--- config.mk ---
export PLATFORM = ihp-sg13g2
export DESIGN_NAME = uart_tx_sched
export DESIGN_NICKNAME = d
export VERILOG_FILES = /design/src/rtl/uart_tx_sched.sv
export SDC_FILE = /design/constraint.sdc
export NUM_CORES = 1
export LEC_CHECK = 0
export BUFFER_PORTS_ARGS = -buffer_cell sg13g2_buf_2
export CAP_MARGIN = 20
export CORE_MARGIN = 35
export CORE_UTILIZATION = 30
export CTS_CLUSTER_SIZE = 8
export DETAILED_ROUTE_END_ITERATION = 10
export HOLD_SLACK_MARGIN = 0.12
export SETUP_SLACK_MARGIN = 0.05
export SYNTH_ARGS = -nofsm -noshare
export SYNTH_HDL_FRONTEND = slang
export SYNTH_SLANG_ARGS = --single-unit
export TNS_END_PERCENT = 20
--- constraint.sdc ---
create_clock -name i_clk -period 1.85 [get_ports i_clk]
set_input_delay 0.2775 -clock i_clk [delete_from_list [all_inputs] [get_ports i_clk]]
set_output_delay 0.2775 -clock i_clk [all_outputs]
set_load 0.02 [all_outputs]
--- src/rtl/uart_tx_sched.sv ---
// uart_tx_sched
// Transmit scheduler for the console UART. It has four jobs:
//   - it generates the 16x baud tick for uart_tx;
//   - it arbitrates one uart_tx between the CPU teleprinter (requester 0) and
//     the debug monitor (requester 1), round-robin with line locking, so that
//     lines from the two sources never interleave;
//   - it feeds each byte into the transmitter holding register using a
//     tx_write / tx_rdy handshake;
//   - optionally, it inserts a CR in front of each LF.
//
// Parameters:
//   X16_DIV     clocks per mclkx16 tick (2..65535)
//   LOCK_TICKS  mclkx16 ticks of owner inactivity before the line lock is
//               released; 0 disables locking
//
// Ports:
//   i_clk, i_rst_n                 system clock, async active-low reset
//   o_mclkx16                      one-clock tick every X16_DIV clocks
//   i_req0_valid/_data, o_req0_ready   requester 0 (CPU teleprinter)
//   i_req1_valid/_data, o_req1_ready   requester 1 (debug monitor)
//   o_tx_write, o_tx_data          write strobe and byte to uart_tx
//   i_tx_rdy                       uart_tx holding register free
//   o_owner                        requester granted last
//   o_locked                       line lock held by o_owner
//
// Build option:
//   UART_TX_SCHED_CRLF_EN  when defined, each accepted LF is preceded by a CR
//                          that carries the LF's parity bit. The CR is skipped
//                          when that requester's previous byte was already a CR.
module uart_tx_sched #(
  parameter int unsigned X16_DIV    = 326,
  parameter int unsigned LOCK_TICKS = 4096
) (
  input  logic       i_clk,
  input  logic       i_rst_n,
  output logic       o_mclkx16,
  input  logic       i_req0_valid,
  input  logic [7:0] i_req0_data,
  output logic       o_req0_ready,
  input  logic       i_req1_valid,
  input  logic [7:0] i_req1_data,
  output logic       o_req1_ready,
  output logic       o_tx_write,
  output logic [7:0] o_tx_data,
  input  logic       i_tx_rdy,
  output logic       o_owner,
  output logic       o_locked
);

  localparam logic [15:0] DIV_LAST  = 16'(X16_DIV - 1);
  localparam logic [15:0] LOCK_LAST = 16'(LOCK_TICKS - 1);
  localparam bit          LOCK_EN   = (LOCK_TICKS != 0);

  typedef enum logic [1:0] {
    ST_IDLE,
    ST_WRITE,
    ST_SETTLE,
    ST_WAIT
  } state_t;

  state_t      r_state;
  logic [15:0] r_divCount;
  logic [15:0] r_lockCount;
  logic        r_run;
  logic        r_owner;
  logic        r_locked;
  logic        r_txWrite;
  logic [7:0]  r_hold;

  logic        w_mclkx16;
  logic        w_sel;
  logic        w_selValid;
  logic        w_grant;
  logic [7:0]  w_acceptData;
  logic        w_isLf;

`ifdef UART_TX_SCHED_CRLF_EN
  logic [7:0]  r_pend;
  logic        r_pendValid;
  logic [1:0]  r_lastCr;
  logic        w_isCr;
`endif

  // Baud tick divider. The counter runs freely from reset release, and the
  // tick is decoded from the counter's last value.
  always_ff @(posedge i_clk or negedge i_rst_n) begin
    if (!i_rst_n) begin
      r_divCount <= 16'd0;
    end else if (r_divCount == DIV_LAST) begin
      r_divCount <= 16'd0;
    end else begin
      r_divCount <= r_divCount + 16'd1;
    end
  end

  assign w_mclkx16 = (r_divCount == DIV_LAST);

  // Requester selection.
  // - While the line is locked, only the owner may go.
  // - Otherwise, when both requesters want the line, the one that did not go
  //   last is chosen.
  always_comb begin
    w_sel      = 1'b0;
    w_selValid = 1'b0;
    if (r_locked) begin
      w_sel      = r_owner;
      w_selValid = r_owner ? i_req1_valid : i_req0_valid;
    end else if (i_req0_valid && i_req1_valid) begin
      w_sel      = ~r_owner;
      w_selValid = 1'b1;
    end else if (i_req1_valid) begin
      w_sel      = 1'b1;
      w_selValid = 1'b1;
    end else if (i_req0_valid) begin
      w_sel      = 1'b0;
      w_selValid = 1'b1;
    end
  end

  // The ready signal is qualified by the selected requester's valid, so a
  // raised ready always means an accept in that cycle.
  assign w_grant      = r_run && (r_state == ST_IDLE) && i_tx_rdy && w_selValid;
  assign o_req0_ready = w_grant && !w_sel;
  assign o_req1_ready = w_grant && w_sel;

  assign w_acceptData = w_sel ? i_req1_data : i_req0_data;
  assign w_isLf       = (w_acceptData[6:0] == 7'h0A);
`ifdef UART_TX_SCHED_CRLF_EN
  assign w_isCr       = (w_acceptData[6:0] == 7'h0D);
`endif

  // The run flag, the owner, and the line lock with its inactivity timeout.
  // An accept always takes precedence over a timeout in the same cycle.
  always_ff @(posedge i_clk or negedge i_rst_n) begin
    if (!i_rst_n) begin
      r_run       <= 1'b0;
      r_owner     <= 1'b0;
      r_locked    <= 1'b0;
      r_lockCount <= 16'd0;
    end else begin
      r_run <= 1'b1;
      if (w_grant) begin
        r_owner     <= w_sel;
        r_locked    <= LOCK_EN && !w_isLf;
        r_lockCount <= 16'd0;
      end else if (r_locked && (r_state == ST_IDLE) && w_mclkx16) begin
        if (r_lockCount == LOCK_LAST) begin
          r_locked    <= 1'b0;
          r_lockCount <= 16'd0;
        end else begin
          r_lockCount <= r_lockCount + 16'd1;
        end
      end
    end
  end

  // Write sequencer.
  // - An accepted byte is loaded into the hold register, and the one-cycle
  //   write strobe is raised.
  // - SETTLE then masks tx_rdy for one cycle, because uart_tx only drops
  //   tx_rdy one cycle after it sees the write.
  // - With CR insertion, the LF is parked in r_pend and sent from WAIT.
  always_ff @(posedge i_clk or negedge i_rst_n) begin
    if (!i_rst_n) begin
      r_state     <= ST_IDLE;
      r_hold      <= 8'h00;
      r_txWrite   <= 1'b0;
`ifdef UART_TX_SCHED_CRLF_EN
      r_pend      <= 8'h00;
      r_pendValid <= 1'b0;
      r_lastCr    <= 2'b00;
`endif
    end else begin
      r_txWrite <= 1'b0;
      case (r_state)
        ST_IDLE: begin
          if (w_grant) begin
            r_state   <= ST_WRITE;
            r_txWrite <= 1'b1;
`ifdef UART_TX_SCHED_CRLF_EN
            r_lastCr[w_sel] <= w_isCr;
            if (w_isLf && !r_lastCr[w_sel]) begin
              r_hold      <= {w_acceptData[7], 7'h0D};
              r_pend      <= w_acceptData;
              r_pendValid <= 1'b1;
            end else begin
              r_hold <= w_acceptData;
            end
`else
            r_hold <= w_acceptData;
`endif
          end
        end
        ST_WRITE: begin
          r_state <= ST_SETTLE;
        end
        ST_SETTLE: begin
`ifdef UART_TX_SCHED_CRLF_EN
          r_state <= r_pendValid ? ST_WAIT : ST_IDLE;
`else
          r_state <= ST_IDLE;
`endif
        end
        ST_WAIT: begin
`ifdef UART_TX_SCHED_CRLF_EN
          if (i_tx_rdy) begin
            r_state     <= ST_WRITE;
            r_txWrite   <= 1'b1;
            r_hold      <= r_pend;
            r_pendValid <= 1'b0;
          end
`else
          r_state <= ST_IDLE;
`endif
        end
        default: begin
          r_state <= ST_IDLE;
        end
      endcase
    end
  end

  assign o_mclkx16  = w_mclkx16;
  assign o_tx_write = r_txWrite;
  assign o_tx_data  = r_hold;
  assign o_owner    = r_owner;
  assign o_locked   = r_locked;

endmodule

======== Yosys cells after proc, flatten, opt, wreduce, memory -nomap -nowiden ========
Cells that the tools add are included.
word-level totals
  register bits ........................... 46
  input port bits ......................... 21
  logic and storage cells ................. 54
cells by class
  add/sub/neg operators ................... 2
  eq/ne operators ......................... 7
  mux-type cells .......................... 20
  bitwise gates (word level) .............. 1
  reduce and logical (&&, ||, !) cells .... 16
operators by type and width
  cell                                                               number
  16-bit two-way mux                                                 4
  16-bit by 1-bit adder with 16-bit output, second input constant    2
  16-bit by 12-bit == test with 1-bit output, second input constant  1
  16-bit by 9-bit == test with 1-bit output, second input constant   1
  1-bit two-way mux                                                  13
  1-bit logical AND                                                  8
  8-bit two-way mux                                                  1
  7-bit by 4-bit == test with 1-bit output, second input constant    1
  2-bit one-hot mux with 3 select lines                              1
  2-bit == test, second input constant                               2
  2-bit AND reduction                                                2
  2-bit nonzero test                                                 2
  2-bit by 1-bit == test with 1-bit output, second input constant    1
  1-bit logical NOT                                                  2
  2-bit logical NOT                                                  1
  2-bit two-way mux                                                  1
  2-bit inequality test, second input constant                       1
  2-bit OR reduction                                                 1
  1-bit NOT                                                          1

======== Logic depth before layout (Yosys ltp) ========
  depth in word-level cells ............... 7
  gate-level depth with buffers ........... 6
  mapped depth without buffers ............ 6

======== Worst setup path after synthesis ========
No wires, ideal clock.
  path kind ............................... register to register
  from .................................... register r_divCount[12]
  to ...................................... register r_lockCount[15]
  arrival ................................. 1.032 ns
  slack ................................... 0.692 ns
  stages on the path, launching flop included .. 6
  path buffers ............................ 0
  cell sequence ........................... dfrbpq_1 -> nor4_2 -> nand4_1 -> or4_1 -> or4_1 -> o21ai_1
between the ends
  word-level cells in the longest chain between the ends .. 3
ends and longest elaborated chain
  what                                       RTL line  text
  from (decl)                                62        logic [15:0] r_divCount;
  from (signal assigned)                     92        r_divCount <= r_divCount + 16'd1;
  16-bit by 9-bit == test with 1-bit output  96        assign w_mclkx16 = (r_divCount == DIV_LAST);
  1-bit logical AND                          146       end else if (r_locked && (r_state == ST_IDLE) && w_mclkx16) begin
  2-bit nonzero test (no source line)        -
  to (signal assigned)                       151       r_lockCount <= r_lockCount + 16'd1;
  to (decl)                                  63        logic [15:0] r_lockCount;
Every way passes these cells.
A chain may end at the register's enable or synchronous reset.

======== Final worst setup path ========
  from .................................... register r_divCount[12]
  to ...................................... output port o_mclkx16
between the ends
  word-level cells in the longest chain between the ends .. 1
ends and longest elaborated chain
  what                                       RTL line  text
  16-bit by 9-bit == test with 1-bit output  96
  to (decl)                                  36        output logic o_mclkx16,
Every way passes these cells.

==> results.yml <==
grt:
  grt_usage_pct: 2.78
  grt_antenna_before_repair: 0
  busiest_layer: "Metal2"
  grt_util_metal4_pct: 0
  grt_pass1_wl_microns: 11400
  grt_remaining_overflow: 0
  metal2_usage_pct: 7.44
  grt_util_metal3_pct: 4.01
  grt_max_degree: 9
  grt_pass1_vias: 1844
die:
  core_sq_mm: 0.0134
  initial_core_util_pct: 31.6
  dieWidth_microns: 189
  num_rows: 30
  nWellTaps: 0
  die_area_sq_mm: 0.0357
  die_y_microns: 189
  ioPinCount: 35
logic_synthesis:
  ys_types: 31
  seq_area_frac_synth_pct: 53.1
  synth_top_area_share_pct: 53.1
  mappedNetlistArea_sq_mm: 0.00425
  syn_nets: 247
  syn_avg_cell_area_sq_um: 18.8
  synth_largest_area_cell: "dfrbpq_1"
  synth-main-ff-cell: "dfrbpq_1"
  syn_inst: 226
  yosysWarningCount: 1
  ys_top_cells_by_area: "dfrbpq_1 (53%), xnor2_1 (7.9%), mux2_1 (7.7%)"
  ys_ff_latch: 46
worst_setup_path:
  crit_type: "reg2out"
  arrival_ps: 1380
  max_stage_delay_ps: 330
  critical_path.startpoint_type: "flop"
  cp_cell_sequence: "nor4_2 > nand4_1 > buf_1 > nor2_1 > buf_2"
  endpoint_kind: "primary output"
  critPathRequiredTime_ps: 1570
  crit_path_top_delay_cell: "nand4_1"
  crit_fanout: 8
route:
  dr.pass1.iters: 5
  drt_iter0_drc: 75
  drc: 0
  route.metal4.wl_microns: 57
  wl_microns: 7240
  wl_metal3_microns: 2820
  ant_nets: 0
  wl_per_cell_microns: 25.9
  vias: 1717
  avgViaCountPerCell: 6.13
  wl_metal2_microns: 4370
power_and_ir_drop:
  p_sw_mw: 0.407
  internal-power_mw: 1.81
  switching_share_pct: 18.4
  seqPwrFrac_pct: 68.4
  peakVddDrop_v: 0.00387
  clkPwrFrac_pct: 17.8
  power_density_mw_per_mm2: 468
  p_leak_nw: 560
  p_comb_share_pct: 13.9
sta:
  fin_skew_ps: 7.61
  fmax_mhz: 605
  slew_headroom_pct: 87.0
  fin_crit_sh_pct: 89.4
  fin_crit_ps: 1650
  worstMarginPinSlew_ps: 325
  drv_slew: 0
  drv_fanout: 0
  rsz0062_at_grt: "false"
  timing.final.setup_violations: 0
  fin_tns_setup_ps: 0
  hold_viol_final: 0
clock_tree:
  clock-sinks: 46
  cts_root_buf: "buf_4"
  cts_resized: 0
  postCtsSetupBuffers: 0
  clkLatencyLatePin_ps: 230
  numCtsBuffers: 9
  cts_tree: "done"
  hold_buffers: 0
  clk_pin_slew_ps: 40
  ctsLongestPathBuffers: 2
  htree_levels: 3
hold_path:
  hold_path.class: "reg2reg"
placed_design:
  hpwlAfterDp_microns: 5800
  gp_congestion: 0.494
  port_buffers: 34
run_status:
  status: "completed"
layout:
  diodes: 0
  syn_to_final_growth_pct: 11.5
  multi_input_area_sq_mm: 0.00185
  utilization_pct: 35.2
  regArea_sq_mm: 0.00225
  drive_gt1_share_pct: 17.1
  nets: 301
  fill_cells: 869
run:
  drv_cap: 0
==> registers in the layout (all words and copies together), names as in the netlist <==
signal and cells:
o_tx_write 1, o_owner 1, r_lockCount 16, o_tx_data 8, r_run 1, r_state 2, r_divCount 16, o_locked 1
==> cells in the mapped netlist (3+ instances only) <==
cell type and n:
nand3b_1 3, o21ai_1 4, xor2_1 3, nand4_1 11
and4_1 4, nor2_1 30, dfrbpq_1 46, nor2b_1 6
nand3_1 11, buf_1 3, nor4_2 3, a21oi_1 5
nor4_1 11, mux2_1 18, and2_1 6, or4_1 3
xnor2_1 23, nand2_1 10, inv_1 11
==> final cells by class <==
| class | count | area share (%) |
|---|---|---|
| timing repair buffer | 49 | 8.81 |
| tie | 1 | 0.153 |
| multi-input combinational | 161 | 39.0 |
| inverter | 12 | 1.49 |
| sequential | 46 | 47.6 |
| clock buffer | 9 | 2.76 |
| clock inverter | 2 | 0.230 |
==> power by group through the flow <==
stage / clock [mW] / sequential [mW] / combinational (mW)
global placement: 0 / 1.53 / 0.320
floorplan: 0 / 1.58 / 0.127
global route: 0.443 / 1.52 / 0.337
finish: 0.394 / 1.52 / 0.307
CTS: 0.407 / 1.52 / 0.321
detailed placement: 0 / 1.54 / 0.320
==> layer usage <==
layer   vias up  part of all wire (%)
Metal5        -                     0
Metal4        0                  0.79
Metal3        9                    39
Metal2      775                    60
Metal1      933                     -
==> cells by family after synthesis <==
| logic type | Yosys count | share of synthesized area [%] |
|---|---|---|
| buf+inv | 18 | 3.29 |
| mux | 18 | 7.69 |
| simple gates | 105 | 24.0 |
| other cells | 1 | 0.171 |
| xor+xnor | 26 | 8.89 |
| flops | 46 | 53.1 |
| compound gates | 12 | 2.86 |
==> stage by stage <==
stage               cell area [sq um]  power (mW)  cells  worst slack (ps)  hold WS, ps
finish                           4740        2.22    280               196          250
global route                     4740        2.30    280              85.0          249
CTS                              4740        2.25    280               190          255
detailed placement               4590        1.86    269               394          243
global placement                 4590        1.85    269               458          241
floorplan                        4250        1.71    226               692          227
==> worst max-delay path: cells and delay by family, from the launching register on <==
kind,cells,cell delay (ps)
and+or+nand+nor,3,590
buffers and inverters,2,330
DFF,1,220
==> worst paths after layout <==
path / slack (ps) / from / cells past startpoint / endpoint
setup / recovery: 200 / r_divCount[12] / 5 / o_mclkx16
hold reg to reg: 250 / r_state[1] / 1 / r_state[1]
max in group asynchronous: 1070 / i_rst_n / 3 / r_divCount[5]
min in group asynchronous: 260 / i_rst_n / 1 / o_tx_data[4]
setup reg to reg: 370 / r_divCount[12] / 6 / r_lockCount[3]
hold / removal: 250 / r_state[1] / 1 / r_state[1]
==> cells in the final DEF, fill, tap and decap left out, types with 2 or more instances in the layout <==
cell / netlist / final
inv_1: 11 / 13
nor4_1: 11 / 11
nor4_2: 3 / 3
nor2_1: 30 / 30
xnor2_1: 23 / 23
a21o_1: 2 / 2
nand3_1: 11 / 11
dfrbpq_1: 46 / 46
and3_1: 2 / 2
nand2_1: 10 / 10
a21oi_1: 5 / 5
and2_1: 6 / 6
buf_1: 3 / 15
xor2_1: 3 / 3
buf_4: 1 / 9
nor3_1: 2 / 2
nand4_1: 11 / 11
nand3b_1: 3 / 3
and4_1: 4 / 4
or4_1: 3 / 3
buf_2: 1 / 34
mux2_1: 18 / 18
nor2b_1: 6 / 6
o21ai_1: 4 / 4
No activity file was read; power rests on OpenSTA's default activity.
